<file path="src/rtl/uart_tx_arbiter_if.sv">
//------------------------------------------------------------------------------
// Module      : uart_tx_arbiter_if
// Description : Requester-side and uart_core-side signals of the UART TX
//               arbiter, bundled so the arbiter and its users share one port.
//               The master modport is the requester/uart_core side; the slave
//               modport is the arbiter itself.
// Revision    : 1.0 - initial release
//------------------------------------------------------------------------------
`default_nettype none

interface uart_tx_arbiter_if #(
  parameter int NUM_REQ = 4,
  parameter int ID_W    = 2
);
  logic [NUM_REQ-1:0]   req_valid;
  logic [NUM_REQ*8-1:0] req_data;
  logic [NUM_REQ-1:0]   req_last;
  logic [NUM_REQ-1:0]   req_ready;
  logic                 tx_wr_en;
  logic [7:0]           tx_wr_data;
  logic                 tx_full;
  logic                 busy;
  logic [ID_W-1:0]      grant_id;

  modport master (
    output req_valid, req_data, req_last, tx_full,
    input  req_ready, tx_wr_en, tx_wr_data, busy, grant_id
  );

  modport slave (
    input  req_valid, req_data, req_last, tx_full,
    output req_ready, tx_wr_en, tx_wr_data, busy, grant_id
  );
endinterface

`default_nettype wire

</file>
<file path="src/rtl/uart_tx_arbiter.sv">
//------------------------------------------------------------------------------
// Module      : uart_tx_arbiter
// Description : Packet-granular round-robin arbiter sharing the uart_core TX
//               FIFO write port between NUM_REQ byte-stream requesters. A
//               granted requester owns the port until its last byte is taken.
// Options     : UART_ARB_CKSUM_EN - append an 8-bit XOR checksum after each
//               packet's last byte.
// Revision    : 1.0 - initial release
//------------------------------------------------------------------------------
`default_nettype none

module uart_tx_arbiter #(
  parameter int NUM_REQ = 4,
  parameter int ID_W    = 2
) (
  input  logic              clk,
  input  logic              reset_n,
  uart_tx_arbiter_if.slave  bus
);

`ifdef UART_ARB_CKSUM_EN
  typedef enum logic [1:0] {S_IDLE = 2'd0, S_XFER = 2'd1, S_CKSUM = 2'd2} state_t;
`else
  typedef enum logic [1:0] {S_IDLE = 2'd0, S_XFER = 2'd1} state_t;
`endif

  state_t             r_state;
  state_t             w_state_nxt;
  logic [ID_W-1:0]    r_rr_ptr;
  logic [ID_W-1:0]    r_grant_id;
  logic [ID_W-1:0]    w_pick;
  logic               w_any;
  logic               w_own_valid;
  logic               w_own_last;
  logic [7:0]         w_own_data;
  logic [NUM_REQ-1:0] w_ready;
  logic               w_wr_en;
  logic [7:0]         w_wr_data;
  logic               w_pkt_done;
`ifdef UART_ARB_CKSUM_EN
  logic [7:0]         r_cksum;
`endif

  // First valid requester after ptr, wrapping modulo NUM_REQ.
  function automatic logic [ID_W-1:0] f_rr_pick(input logic [NUM_REQ-1:0] valid,
                                                input logic [ID_W-1:0]    ptr);
    int   idx;
    logic found;
    f_rr_pick = '0;
    found     = 1'b0;
    for (int k = 1; k <= NUM_REQ; k++) begin
      idx = (int'(ptr) + k) % NUM_REQ;
      if (!found && valid[idx]) begin
        found     = 1'b1;
        f_rr_pick = ID_W'(idx);
      end
    end
  endfunction

  assign w_any       = |bus.req_valid;
  assign w_pick      = f_rr_pick(bus.req_valid, r_rr_ptr);
  assign w_own_valid = bus.req_valid[r_grant_id];
  assign w_own_last  = bus.req_last[r_grant_id];
  assign w_own_data  = bus.req_data[{r_grant_id, 3'b000} +: 8];

  // Next-state and handshake decode; data moves only in XFER/CKSUM.
  always_comb begin
    w_state_nxt = r_state;
    w_ready     = '0;
    w_wr_en     = 1'b0;
    w_wr_data   = w_own_data;
    w_pkt_done  = 1'b0;
    case (r_state)
      S_IDLE: begin
        if (w_any) w_state_nxt = S_XFER;
      end
      S_XFER: begin
        w_ready[r_grant_id] = ~bus.tx_full;
        w_wr_en             = w_own_valid & ~bus.tx_full;
        if (w_wr_en && w_own_last) begin
          w_pkt_done = 1'b1;
`ifdef UART_ARB_CKSUM_EN
          w_state_nxt = S_CKSUM;
`else
          w_state_nxt = S_IDLE;
`endif
        end
      end
`ifdef UART_ARB_CKSUM_EN
      S_CKSUM: begin
        w_wr_en   = ~bus.tx_full;
        w_wr_data = r_cksum;
        if (!bus.tx_full) w_state_nxt = S_IDLE;
      end
`endif
      default: w_state_nxt = S_IDLE;
    endcase
  end

  // State register; a reset mid-packet abandons the packet.
  always_ff @(posedge clk) begin
    if (!reset_n) r_state <= S_IDLE;
    else          r_state <= w_state_nxt;
  end

  // Grant capture in IDLE; pointer advances only when a packet completes.
  always_ff @(posedge clk) begin
    if (!reset_n) begin
      r_rr_ptr   <= ID_W'(NUM_REQ - 1);
      r_grant_id <= '0;
    end else begin
      if (r_state == S_IDLE && w_any) r_grant_id <= w_pick;
      if (w_pkt_done)                 r_rr_ptr   <= r_grant_id;
    end
  end

`ifdef UART_ARB_CKSUM_EN
  // Running XOR of accepted payload bytes, cleared when a packet is granted.
  always_ff @(posedge clk) begin
    if (!reset_n)                          r_cksum <= 8'h00;
    else if (r_state == S_IDLE && w_any)   r_cksum <= 8'h00;
    else if (r_state == S_XFER && w_wr_en) r_cksum <= r_cksum ^ w_own_data;
  end
`endif

  // Handshake outputs are forced low while reset is held.
  assign bus.req_ready  = reset_n ? w_ready : '0;
  assign bus.tx_wr_en   = reset_n & w_wr_en;
  assign bus.tx_wr_data = w_wr_data;
  assign bus.busy       = reset_n & (r_state != S_IDLE);
  assign bus.grant_id   = r_grant_id;

endmodule

`default_nettype wire
</file>
<file path="src/flat_wrapper.sv">
// flat-port wrapper written by rule: the top's interface ports become plain ports
module uart_tx_arbiter_flat 
#(
  parameter int NUM_REQ = 4,
  parameter int ID_W    = 2
)
  (clk, reset_n, bus_req_valid, bus_req_data, bus_req_last, bus_tx_full, bus_req_ready, bus_tx_wr_en, bus_tx_wr_data, bus_busy, bus_grant_id);
  uart_tx_arbiter_if #(.NUM_REQ(NUM_REQ), .ID_W(ID_W)) bus_i ();
  input  logic clk;
  input  logic reset_n;
  input wire logic [$bits(bus_i.req_valid)-1:0] bus_req_valid;
  input wire logic [$bits(bus_i.req_data)-1:0] bus_req_data;
  input wire logic [$bits(bus_i.req_last)-1:0] bus_req_last;
  input wire logic [$bits(bus_i.tx_full)-1:0] bus_tx_full;
  output wire logic [$bits(bus_i.req_ready)-1:0] bus_req_ready;
  output wire logic [$bits(bus_i.tx_wr_en)-1:0] bus_tx_wr_en;
  output wire logic [$bits(bus_i.tx_wr_data)-1:0] bus_tx_wr_data;
  output wire logic [$bits(bus_i.busy)-1:0] bus_busy;
  output wire logic [$bits(bus_i.grant_id)-1:0] bus_grant_id;
  assign bus_i.req_valid = bus_req_valid;
  assign bus_i.req_data = bus_req_data;
  assign bus_i.req_last = bus_req_last;
  assign bus_i.tx_full = bus_tx_full;
  assign bus_req_ready = bus_i.req_ready;
  assign bus_tx_wr_en = bus_i.tx_wr_en;
  assign bus_tx_wr_data = bus_i.tx_wr_data;
  assign bus_busy = bus_i.busy;
  assign bus_grant_id = bus_i.grant_id;
  uart_tx_arbiter #(.NUM_REQ(NUM_REQ), .ID_W(ID_W)) u_core (.clk(clk), .reset_n(reset_n), .bus(bus_i));
endmodule
</file>
<file path="config.mk">
export PLATFORM = asap7
export DESIGN_NAME = uart_tx_arbiter_flat
export DESIGN_NICKNAME = d
export VERILOG_FILES = /design/src/rtl/uart_tx_arbiter_if.sv /design/src/rtl/uart_tx_arbiter.sv /design/src/flat_wrapper.sv
export SDC_FILE = /design/constraint.sdc
export NUM_CORES = 1
export LEC_CHECK = 0
export BUFFER_PORTS_ARGS = -buffer_cell BUFx2_ASAP7_75t_R
export CORE_MARGIN = 1.2
export CORE_UTILIZATION = 44
export CORNER = BC
export DETAILED_ROUTE_END_ITERATION = 10
export PLACE_DENSITY = 0.81
export SLEW_MARGIN = 20
export SYNTH_ARGS = -nofsm -noshare
export SYNTH_HDL_FRONTEND = slang
export SYNTH_SLANG_ARGS = --single-unit
export TNS_END_PERCENT = 20
</file>
<file path="constraint.sdc">
# times in ps, capacitances in fF
create_clock -name clk -period 210 [get_ports clk]
set_input_delay 31.5 -clock clk [delete_from_list [all_inputs] [get_ports clk]]
set_output_delay 31.5 -clock clk [all_outputs]
set_load 0.5 [all_outputs]
</file>
---- Word-level counts from Yosys, hierarchy flattened ----
Index checks and enable logic that the tools add are counted.
word-level totals
  register bits after elaboration ......... 6
  bits in latches ......................... 0
  RAM bits ................................ 0
  bits in read-only memories .............. 0
  output and inout port bits .............. 16
  memories kept ........................... 0
operators by class
  add/sub/neg operators ................... 4
  $mul .................................... 0
  divide/modulo/power cells ............... 0
  magnitude comparators ................... 6
  eq/ne operators ......................... 3
  shifts and indexed selects .............. 1
  mux-type cells .......................... 33
  bitwise gates (word level) .............. 9
  reductions and logical operators ........ 17
operators by type and width
  kind                                                                count
  variable part select 32 x 6 -> 8 bit                                1
  two-way mux 1 bit                                                   17
  < comparator 3 x 4 -> 1 bit (second input constant)                 4
  binary-select mux 1 bit (select 2 bit)                              6
  two-way mux 2 bit                                                   6
  two-way mux 4 bit                                                   2
  OR reduction 2 bit                                                  4
  logical AND 1 bit                                                   6
  adder 2 x 1 -> 2 bit (second input constant)                        2
  adder 2 bit (second input constant)                                 2
  AND 1 bit (first input constant)                                    4
  AND 4 bit                                                           1
  != test 2 x 1 -> 1 bit (second input constant)                      2
  case mux 2 bit (2 select lines)                                     1
  OR reduction 4 bit                                                  1
  AND 1 bit                                                           3
  logical NOT 1 bit                                                   3
  < comparator 2 x 3 -> 1 bit (second input constant)                 1
  demux 1 bit (select 2 bit)                                          1
  == test 2 x 1 -> 1 bit (second input constant)                      1
  greater-or-equal comparator 2 x 1 -> 1 bit (second input constant)  1
  logical NOT 2 bit                                                   1
  AND reduction 2 bit                                                 1
  nonzero test 2 bit                                                  1
  NOT 1 bit                                                           1

---- Longest topological paths before layout ----
Gate-level depths: netlist of run 1.
  word-level depth ........................ 16
  gate-level depth with buffers ........... 6
  mapped depth without buffers ............ 5

---- Worst setup path before layout of run 1 ----
No wires, ideal clock.
  path kind ............................... register -> output
  start point ............................. register u_core.r_grant_id[0], in the netlist u_core.bus.grant_id[0]
  end point ............................... output bus_tx_wr_data[0]
  data arrival time ....................... 143.9 ps
  slack ................................... 34.6 ps
  cell stages (with the launch flop) ...... 7
  path buffers ............................ 3
  cells stage by stage .................... DFFHQNx1 -> BUFx6f -> BUFx2 -> BUFx2 -> AND2x2 -> AO21x1 -> OA21x2
on the way
  word-level cells in the longest chain between the ends .. 1
RTL lines
  what                                  RTL line                source
  start, declared                       uart_tx_arbiter.sv:30   logic [ID_W-1:0] r_grant_id;
  start signal, assigned                uart_tx_arbiter.sv:112  if (r_state == S_IDLE && w_any) r_grant_id <= w_pick;
  variable part select 32 x 6 -> 8 bit  uart_tx_arbiter.sv:64   assign w_own_data = bus.req_data[{r_grant_id, 3'b000} +: 8];
  end, declared                         flat_wrapper.sv:17      output wire logic [$bits(bus_i.tx_wr_data)-1:0] bus_tx_wr_data;
Every way passes these cells.

---- Final worst setup path of run 1 ----
  start point ............................. register u_core.r_grant_id[0], in the netlist u_core.bus.grant_id[0]
  end point ............................... output bus_tx_wr_data[6]
The elaborated chain is that of the path after synthesis.

==> results.rst, run 1 <==
.. list-table::
   :header-rows: 1

   * - Metric
     - Value
   * - Result of the run
     - finished clean
   * - DRC violation count after routing
     - 0
   * - Register bit count reported by yosys
     - 5
   * - Largest net degree at the start of global routing
     - 21
   * - Final hold vios
     - 0
   * - Required time at the worst-slack endpoint
     - 179 ps
   * - Floorplan die height
     - 7.61 µm
   * - Post-Route Skew
     - 1.15 ps
   * - Post-Place Worst Slack
     - 20.5 ps
   * - Highest net fanout along the worst path
     - 11
   * - Data arrival at the endpoint of the critical path
     - 173 ps
   * - Number of placed cells counting well taps
     - 216
   * - Gate count of the mapped netlist
     - 124
   * - M4 routed wirelength
     - 24 µm
   * - Global route total overflow
     - 0
   * - Number of nets with antenna violations after routing
     - 0
   * - Max Cap Viol
     - 0
   * - Antenna cell count
     - 0
   * - Avg WL per Cell
     - 1.47 µm
   * - Length of routed wiring on M2
     - 105 µm
   * - Unrepaired setup endpoints after global routing
     - yes
   * - Clock slew at the register clock pins of the worst setup and hold paths
     - 9 ps
   * - Vias
     - 1,328
   * - Routability-driven placement congestion ratio
     - 0.481
   * - Tightest hold margin
     - 32.9 ps
   * - Core Box Area
     - 24.9 µm²
   * - Share of synthesized area occupied by flip-flops and latches
     - 0.122
   * - Routed Wire Length
     - 328 µm
   * - Number of distinct standard cells referenced by the synthesized netlist
     - 21
   * - Number of nets in the final layout
     - 231
   * - HPWL Detailed
     - 288 µm
   * - Type of the tightest min-delay check
     - primary input to register
   * - Net count after synthesis
     - 167
   * - Length of the first detailed-routing pass in iterations
     - 2
   * - Vias in the first global route
     - 1,298
   * - Highest achievable clock rate
     - 4890 MHz
   * - Syn Std Cell Area
     - 11.9 µm²
   * - Chip width
     - 7.61 µm
   * - Library cell used as clock root buffer
     - BUFx2
   * - Later-pin clock latency in the skew report
     - 26 ps
   * - Aggregate global-route resource usage
     - 0.0673
   * - Worst setup SP type
     - register
   * - CP Capture Type
     - output pin
   * - Number of buffers created by CTS
     - 3
   * - Initial standard-cell utilization of the core
     - 0.478
   * - Post-route clock period utilization
     - 0.973
   * - Slew margin rel.
     - 0.849
   * - Cts hold-fix bufs
     - 0
   * - Total of warnings raised by yosys
     - 1
   * - Average cell area after synthesis
     - 0.0962 µm²
   * - Sinks on Clock Net
     - 5
   * - Most frequent standard cell in the layout excluding fill and tap cells
     - BUFx2
   * - Max Buffers Root-to-Sink
     - 2
   * - Fraction of power consumed by sequential logic
     - 0.206
   * - Number of placement rows
     - 18
   * - CP Class
     - register to output pin
   * - Power per cell area
     - 12,300 mW/mm²
   * - Part of the total power dissipated in the clock network
     - 0.183
   * - Clock period minus worst slack
     - 204 ps
   * - Number of buffers inserted by port buffering
     - 58
   * - Worst vdd ir
     - 6340 µV
   * - TritonCTS clock tree
     - done
   * - Slew of the pin with the lowest slew margin
     - 48.3 ps
   * - Number of setup violations in the final report
     - 0
   * - PnR Total Power
     - 217 µW
   * - Routed length on M3
     - 162 µm
   * - Area delta synth->final
     - 48.3%
   * - Commonest non-fill, non-tap cells in the layout
     - BUFx2 (63), AO21x1 (22), AND2x2 (17)
   * - Wire length of the first global-routing pass
     - 523 µm
   * - I/O pins
     - 59
   * - Power share of the combinational group
     - 0.611
   * - Vias per std cell
     - 5.96
   * - First-iteration detailed-routing DRC count
     - 19
   * - Reported net switching power
     - 68.6 µW
   * - Max Transition Viols Final
     - 0
   * - Sw Share
     - 0.316
   * - Internal power component
     - 148 µW
   * - Die footprint
     - 57.9 µm²
   * - Non-Filler Instances
     - 223
   * - Leakage Power
     - 0.0120 µW
   * - Layout cell share with drive strength beyond 1
     - 0.652
   * - CTS HTree Levels
     - 1
   * - Setup WS post-layout
     - 5.58 ps
-- state kept, by name (all words and copies together) (netlist names) --
register / cells
u_core.bus.grant_id: 2
u_core.r_state: 1
u_core.r_rr_ptr: 2
-- cell usage after synthesis (all sizes together) --
| library cell | instances | share of area |
|---|---|---|
| OR3 | 5 | 0.037 |
| OR2 | 14 | 0.10 |
| OA21 | 11 | 0.094 |
| AO21 | 24 | 0.18 |
| NAND2 | 7 | 0.051 |
| OA211 | 6 | 0.059 |
| BUF | 8 | 0.055 |
| AOI221 | 1 | 0.017 |
| OR4 | 2 | 0.017 |
| INV | 14 | 0.051 |
| NOR2 | 1 | 0.0073 |
| AOI21 | 1 | 0.0098 |
| AND2 | 17 | 0.12 |
| AND3 | 4 | 0.029 |
| OR5 | 1 | 0.0098 |
| DFFHQN | 5 | 0.12 |
| AOI22 | 1 | 0.012 |
| AO32 | 1 | 0.0098 |
| AO221 | 1 | 0.012 |
-- layer usage --
metal | track usage | share of wire | up-vias
M1 | - | - | 550
M7 | 0 | 0 | -
M4 | 0.0171 | 0.073 | 39
M5 | 0.0452 | 0.11 | 0
M3 | 0.143 | 0.49 | 89
M2 | 0.123 | 0.32 | 650
M6 | 0 | 0 | 0
-- power groups by stage --
stage	combinational (µW)	clock (µW)	sequential, µW
floorplan	89.8	0	43.8
global placement	129	0	44.8
detailed placement	130	0	44.9
CTS	130	39.8	44.0
global route	139	41.9	44.9
finish	133	39.8	44.7
-- final cells by class --
cell class | instances | area [µm²]
multi-input combinational | 97 | 9.20
fill | 158 | 7.25
timing repair buffer | 67 | 5.06
sequential | 5 | 1.47
tap | 36 | 1.05
inverter | 14 | 0.612
clock buffer | 4 | 0.292
-- cells by family (layout without fill, tap and decap cells) --
| family | Yosys count | in the layout | synth area share |
|---|---|---|---|
| DFF | 5 | 5 | 0.122 |
| buffers and inverters | 22 | 85 | 0.106 |
| and+or+nand+nor | 51 | 51 | 0.379 |
| AOI/OAI and AO/OA | 46 | 46 | 0.392 |
-- critical path, stage by stage (launching register included) --
cell      delay [ps]
DFFHQNx2          48
INVx1             16
BUFx3             22
AO21x1            19
OR2x2             16
OA21x2            12
BUFx2             13
-- worst paths after layout --
check	from	to	slack [ps]	cells after the start
setup / recovery	u_core.bus.grant_id[0]$_SDFFE_PN0P_	bus_tx_wr_data[6]	6	6
hold / removal	reset_n	u_core.r_state[0]$_SDFFE_PN0P_	33	2
setup reg to reg	u_core.bus.grant_id[0]$_SDFFE_PN0P_	u_core.r_rr_ptr[1]$_SDFFE_PN1P_	10	7
hold reg to reg	u_core.r_rr_ptr[1]$_SDFFE_PN1P_	u_core.r_rr_ptr[1]$_SDFFE_PN1P_	61	2
-- repair_timing --
action	in CTS	in global routing
resized for setup	0	2
endpoints found under the setup margin	0	1
setup buffers	0	1
-- metrics by stage --
| stage | area (µm²) | util | TNS [ps] |
|---|---|---|---|
| after floorplan | 11.9 | - | 0 |
| after global placement | 17.1 | 0.687 | 0 |
| after detailed placement | 17.1 | 0.687 | 0 |
| after CTS | 17.4 | 0.699 | 0 |
| after global routing | 17.7 | 0.709 | -0.00595 |
| final | 17.7 | 0.709 | 0 |
Power figures use the tool's default switching activity.
==> run 2: changes to the inputs <==
CORE_MARGIN = 1.5   (was 1.2)
CORE_UTILIZATION = 46   (was 44)
CTS_BUF_LIST = BUFx2_ASAP7_75t_R BUFx4_ASAP7_75t_R BUFx8_ASAP7_75t_R   (was not set)
GPL_TIMING_DRIVEN = 0   (was not set)
PLACE_DENSITY = 0.84   (was 0.81)
==> run 2 against run 1 <==
Die area increased by 13%. Clock power about the same. Largest power group unchanged. Highest routed layer unchanged. Clock skew decreased by 0.23 ps.
==> results.rst, run 2 (same netlist as run 1, synthesis figures left out) <==
.. list-table::
   :header-rows: 1

   * - Metric
     - Value
   * - Clock period minus worst slack
     - 204 ps
   * - Reported net switching power
     - 69.5 µW
   * - Global route total overflow
     - 0
   * - Number of buffers created by CTS
     - 3
   * - Required time at the worst-slack endpoint
     - 179 ps
   * - Number of nets in the final layout
     - 233
   * - CP max-delay cell
     - DFFHQNx1
   * - I/O pins
     - 59
   * - CP Class
     - register to output pin
   * - Combined area of the multi-input logic cells
     - 9.20 µm²
   * - Max Transition Viols Final
     - 0
   * - Slew of the pin with the lowest slew margin
     - 44.9 ps
   * - Routability-driven placement congestion ratio
     - 0.503
   * - Power share of the combinational group
     - 0.623
   * - Antenna cell count
     - 0
   * - Floorplan die height
     - 8.09 µm
   * - Clock slew at the register clock pins of the worst setup and hold paths
     - 9 ps
   * - Final hold vios
     - 0
   * - Fill cells
     - 161
   * - Vias in the first global route
     - 1,281
   * - CTS HTree Levels
     - 1
   * - Power per cell area
     - 12,300 mW/mm²
   * - Sw Share
     - 0.316
   * - Sequential cell area
     - 1.46 µm²
   * - Number of nets with antenna violations after routing
     - 0
   * - Slew margin rel.
     - 0.860
   * - Part of the total power dissipated in the clock network
     - 0.180
   * - Worst vdd ir
     - 5420 µV
   * - Post-Route Skew
     - 0.920 ps
   * - Wire length of the first global-routing pass
     - 556 µm
   * - Commonest non-fill, non-tap cells in the layout
     - BUFx2 (67), AO21x1 (22), AND2x2 (17)
   * - Type of the tightest min-delay check
     - primary input to register
   * - Library cell used as clock root buffer
     - BUFx2
   * - Later-pin clock latency in the skew report
     - 26 ps
   * - TritonCTS clock tree
     - done
   * - Area delta synth->final
     - 50.1%
   * - Unrepaired setup endpoints after global routing
     - no
   * - CP Capture Type
     - output pin
   * - Worst setup SP type
     - register
   * - Highest net fanout along the worst path
     - 4
   * - Largest net degree at the start of global routing
     - 11
   * - Post-route clock period utilization
     - 0.971
   * - Avg WL per Cell
     - 1.56 µm
   * - Accumulated negative setup slack
     - 0 ps
   * - Result of the run
     - finished clean
   * - Leakage Power
     - 0.0122 µW
   * - Number of setup violations in the final report
     - 0
   * - Die footprint
     - 65.5 µm²
   * - Vias
     - 1,331
   * - Vias per std cell
     - 5.92
   * - Length of the first detailed-routing pass in iterations
     - 2
   * - Buf/Inv on CP
     - 4
   * - Routed Wire Length
     - 350 µm
   * - Cells along the critical path
     - BUFx6f > BUFx3 > NAND2x1 > OA211x2 > OR4x1 > INVx1 > BUFx2
   * - Layout cell share with drive strength beyond 1
     - 0.651
   * - Aggregate global-route resource usage
     - 0.0632
   * - HPWL Detailed
     - 301 µm
   * - Chip width
     - 8.09 µm
   * - Sinks on Clock Net
     - 5
   * - DRC violation count after routing
     - 0
   * - Internal power component
     - 150 µW
   * - Largest stage delay, worst path
     - 38 ps
   * - Core Box Area
     - 24.7 µm²
   * - Kind of cell adding the most delay to the critical path
     - buffers and inverters
   * - Highest achievable clock rate
     - 4910 MHz
   * - Number of placement rows
     - 18
   * - Max Buffers Root-to-Sink
     - 2
   * - Number of placed cells counting well taps
     - 218
   * - First-iteration detailed-routing DRC count
     - 26
   * - Most frequent standard cell in the layout excluding fill and tap cells
     - BUFx2
   * - Initial standard-cell utilization of the core
     - 0.483
   * - Max Cap Viol
     - 0
   * - Number of buffers inserted by port buffering
     - 58
   * - Data arrival at the endpoint of the critical path
     - 172 ps
   * - Non-Filler Instances
     - 225
   * - Fraction of power consumed by sequential logic
     - 0.198
## run 2: worst paths after layout
kind	startpoint	cells after the start	endpoint	slack, ps
setup / recovery	u_core.bus.grant_id[0]$_SDFFE_PN0P_	7	bus_tx_wr_en	6
setup reg to reg	u_core.bus.grant_id[0]$_SDFFE_PN0P_	7	u_core.r_rr_ptr[0]$_SDFFE_PN1P_	21
hold reg to reg	u_core.r_state[0]$_SDFFE_PN0P_	2	u_core.bus.grant_id[1]$_SDFFE_PN0P_	61
hold / removal	reset_n	2	u_core.bus.grant_id[0]$_SDFFE_PN0P_	32
## run 2: repair_timing
action                                  CTS  global route
setup buffers                             2             1
endpoints found under the setup margin    8             7
hold buffers                              0             0
gates resized for setup                   4             2
pin swaps                                 0             0
hold endpoints to repair                  0             0
## run 2: final cells by class
cell class / instances / share of cell area
inverter: 14 / 0.0342
clock buffer: 4 / 0.0163
buffer: 8 / 0.0448
timing repair buffer: 61 / 0.251
tap: 36 / 0.0586
sequential: 5 / 0.0814
multi-input combinational: 97 / 0.514
## run 2: worst register-to-register path, delay by kind of cell, from the launching register on
family	cells	stage delay (ps)
DFF	1	38
AOI/OAI and AO/OA	2	41
buffers and inverters	2	31
and+or+nand+nor	3	75
## run 2: stage by stage
step	hold WS, ps	worst slack (ps)	utilization	total power, µW	instance area, µm²
2_1_floorplan	43.7	34.6	-	134	11.9
3_3_place_gp	60.3	12.7	0.697	174	17.2
3_5_place_dp	60.4	12.0	0.697	175	17.2
4_1_cts	32.2	2.26	0.720	218	17.8
5_1_grt	30.9	0.642	0.726	229	17.9
6_report	32.3	6.17	0.726	220	17.9
## run 2: power groups by stage
| stage | clock network [µW] | registers [µW] | logic [µW] |
|---|---|---|---|
| global route | 42.5 | 43.6 | 142 |
| detailed placement | 0 | 44.2 | 131 |
| CTS | 39.8 | 43.4 | 135 |
| global placement | 0 | 44.2 | 130 |
| finish | 39.5 | 43.4 | 137 |
| floorplan | 0 | 43.8 | 89.8 |
## run 2: layer usage
metal | vias up | routed length (µm) | track usage
M1 | 554 | - | -
M2 | 630 | 111 | 0.121
M3 | 100 | 163 | 0.118
M4 | 47 | 25 | 0.0160
M5 | 0 | 49 | 0.0569
M6 | 0 | 0 | 0
M7 | - | 0 | 0
==> run 3: changes to the inputs <==
CORE_MARGIN = not set   (was 1.5)
CTS_BUF_LIST = BUFx8_ASAP7_75t_R   (was BUFx2_ASAP7_75t_R BUFx4_ASAP7_75t_R BUFx8_ASAP7_75t_R)
CTS_CLUSTER_SIZE = 25   (was not set)
==> run 3 against run 2 <==
Sequential share of layout area shrank 0.25 points. Routed wire length shrank 3.7%. Hold slack lost 4.0 ps. Critical endpoint unchanged. Combinational power grew 4%. Critical path type unchanged. Setup slack lost 5.5 ps. Power grew 22%.
==> results.rst, run 3 (same netlist as run 1, synthesis figures left out) <==
.. list-table::
   :header-rows: 1

   * - Metric
     - Value
   * - Number of nets with antenna violations after routing
     - 0
   * - Worst setup SP type
     - register
   * - Chip width
     - 7.09 µm
   * - Reported net switching power
     - 73.0 µW
   * - DRC violation count after routing
     - 0
   * - Max Buffers Root-to-Sink
     - 2
   * - Wire length of the first global-routing pass
     - 543 µm
   * - Number of nets in the final layout
     - 232
   * - Power per cell area
     - 14,500 mW/mm²
   * - Global route total overflow
     - 0
   * - Most frequent standard cell in the layout excluding fill and tap cells
     - BUFx2
   * - Layout cell share with drive strength beyond 1
     - 0.649
   * - Unrepaired setup endpoints after global routing
     - yes
   * - Number of placement rows
     - 18
   * - Sequential cell area
     - 1.46 µm²
   * - M4 routed wirelength
     - 23 µm
   * - Sinks on Clock Net
     - 5
   * - Fill cells
     - 141
   * - Number of buffers created by CTS
     - 3
   * - Vias in the first global route
     - 1,367
   * - HPWL Detailed
     - 277 µm
   * - PnR Total Power
     - 267 µW
   * - Slew margin rel.
     - 0.855
   * - Routability-driven placement congestion ratio
     - 0.467
   * - Internal power component
     - 194 µW
   * - Data arrival at the endpoint of the critical path
     - 178 ps
   * - Max Transition Viols Final
     - 0
   * - Combined area of the multi-input logic cells
     - 9.26 µm²
   * - Avg WL per Cell
     - 1.50 µm
   * - Clock slew at the register clock pins of the worst setup and hold paths
     - 7 ps
   * - Kind of cell adding the most delay to the critical path
     - buffers and inverters
   * - Routed length on M3
     - 168 µm
   * - Type of the tightest min-delay check
     - primary input to register
   * - Sw Share
     - 0.273
   * - Library cell used as clock root buffer
     - BUFx8
   * - Final hold vios
     - 0
   * - Core Util, Final
     - 0.757
   * - Largest net degree at the start of global routing
     - 11
   * - Post-route clock period utilization
     - 0.997
   * - Power share of the combinational group
     - 0.529
   * - First-iteration detailed-routing DRC count
     - 15
   * - Setup slack of the most critical reg-to-reg path
     - 10 ps
   * - Clock period minus worst slack
     - 209 ps
   * - Length of routed wiring on M2
     - 111 µm
   * - Aggregate global-route resource usage
     - 0.0827
   * - Buf/Inv on CP
     - 4
   * - Part of the total power dissipated in the clock network
     - 0.307
   * - Largest stage delay, worst path
     - 38 ps
   * - Initial standard-cell utilization of the core
     - 0.489
   * - Worst vdd ir
     - 9740 µV
   * - Number of placed cells counting well taps
     - 218
   * - Later-pin clock latency in the skew report
     - 31 ps
   * - Antenna cell count
     - 0
   * - I/O pins
     - 59
   * - Highest achievable clock rate
     - 4780 MHz
   * - Result of the run
     - finished clean
   * - Number of setup violations in the final report
     - 0
   * - Leakage Power
     - 0.0130 µW
   * - Commonest non-fill, non-tap cells in the layout
     - BUFx2 (61), AO21x1 (22), AND2x2 (17)
   * - Floorplan die height
     - 7.09 µm
   * - CP max-delay cell
     - DFFHQNx1
   * - Core Box Area
     - 24.4 µm²
   * - Die footprint
     - 50.3 µm²
   * - Cells along the critical path
     - BUFx6f > BUFx12f > NAND2x2 > OA211x2 > OR4x1 > INVx1 > BUFx3
   * - Max Cap Viol
     - 0
   * - Post-Route Skew
     - 0.413 ps
   * - CP Capture Type
     - output pin
   * - Required time at the worst-slack endpoint
     - 179 ps
   * - TritonCTS clock tree
     - done
   * - Vias
     - 1,336
   * - CP Class
     - register to output pin
   * - Highest net fanout along the worst path
     - 8
   * - Area delta synth->final
     - 54.9%
   * - Length of the first detailed-routing pass in iterations
     - 2
   * - Number of buffers inserted by port buffering
     - 58
   * - CTS HTree Levels
     - 1
   * - Non-Filler Instances
     - 224
   * - Fraction of power consumed by sequential logic
     - 0.164
   * - Vias per std cell
     - 5.96
   * - Slew of the pin with the lowest slew margin
     - 46.4 ps
   * - Routed Wire Length
     - 337 µm
[run 3: cell types whose count changed in the layout (fill, tap and decap cells not counted)]
cell,before,now
BUFx12f,0,2
BUFx2,67,61
BUFx6f,3,2
BUFx8,0,3
INVx1,14,15
NAND2x1,7,6
NAND2x2,0,1
[run 3: path summary, 6_finish.rpt]
path	startpoint	depth (start not counted)	endpoint
max	u_core.bus.grant_id[0]$_SDFFE_PN0P_	7	bus_tx_wr_en
min	reset_n	2	u_core.bus.grant_id[0]$_SDFFE_PN0P_
max reg2reg	u_core.bus.grant_id[0]$_SDFFE_PN0P_	8	u_core.r_rr_ptr[0]$_SDFFE_PN1P_
min reg2reg	u_core.r_rr_ptr[1]$_SDFFE_PN1P_	2	u_core.r_rr_ptr[1]$_SDFFE_PN1P_
[run 3: layout make-up]
class,instances,area share
clock inverter,1,0.00237
buffer,8,0.0505
sequential,5,0.0789
inverter,14,0.0331
timing repair buffer,60,0.249
tap,36,0.0568
multi-input combinational,97,0.501
clock buffer,3,0.0284
[run 3: what timing repair did]
item                       in CTS  in global routing
hold buffers                    0                  0
pin swaps                       0                  3
resized for setup               5                  6
setup buffers                   1                  1
setup endpoints to repair       9                  8
[run 3: power by group through the flow]
| stage | Sequential [µW] | Combinational, µW | Clock, µW |
|---|---|---|---|
| after floorplan | 43.8 | 89.8 | 0 |
| after global placement | 44.3 | 129 | 0 |
| after detailed placement | 44.4 | 131 | 0 |
| after CTS | 43.7 | 135 | 82.4 |
| after global routing | 44.0 | 147 | 83.6 |
| final | 43.8 | 142 | 82.1 |
[run 3: metrics by stage]
stage | setup TNS (ps) | setup slack (ps) | hold WS [ps] | area (µm²)
2_1_floorplan | 0 | 34.6 | 43.7 | 11.9
3_3_place_gp | 0 | 13.6 | 60.2 | 17.2
3_5_place_dp | 0 | 13.5 | 60.4 | 17.2
4_1_cts | 0 | 1.38 | 28.1 | 18.0
5_1_grt | -8.88 | -4.53 | 28.2 | 18.5
6_report | 0 | 0.629 | 28.3 | 18.5
[run 3: layer usage]
metal | vias to the layer above | part of all wire | GRT usage
M1 | 552 | - | -
M2 | 654 | 0.33 | 0.160
M3 | 88 | 0.50 | 0.174
M4 | 42 | 0.068 | 0.0142
M5 | 0 | 0.098 | 0.0538
M6 | 0 | 0 | 0
M7 | - | 0 | 0
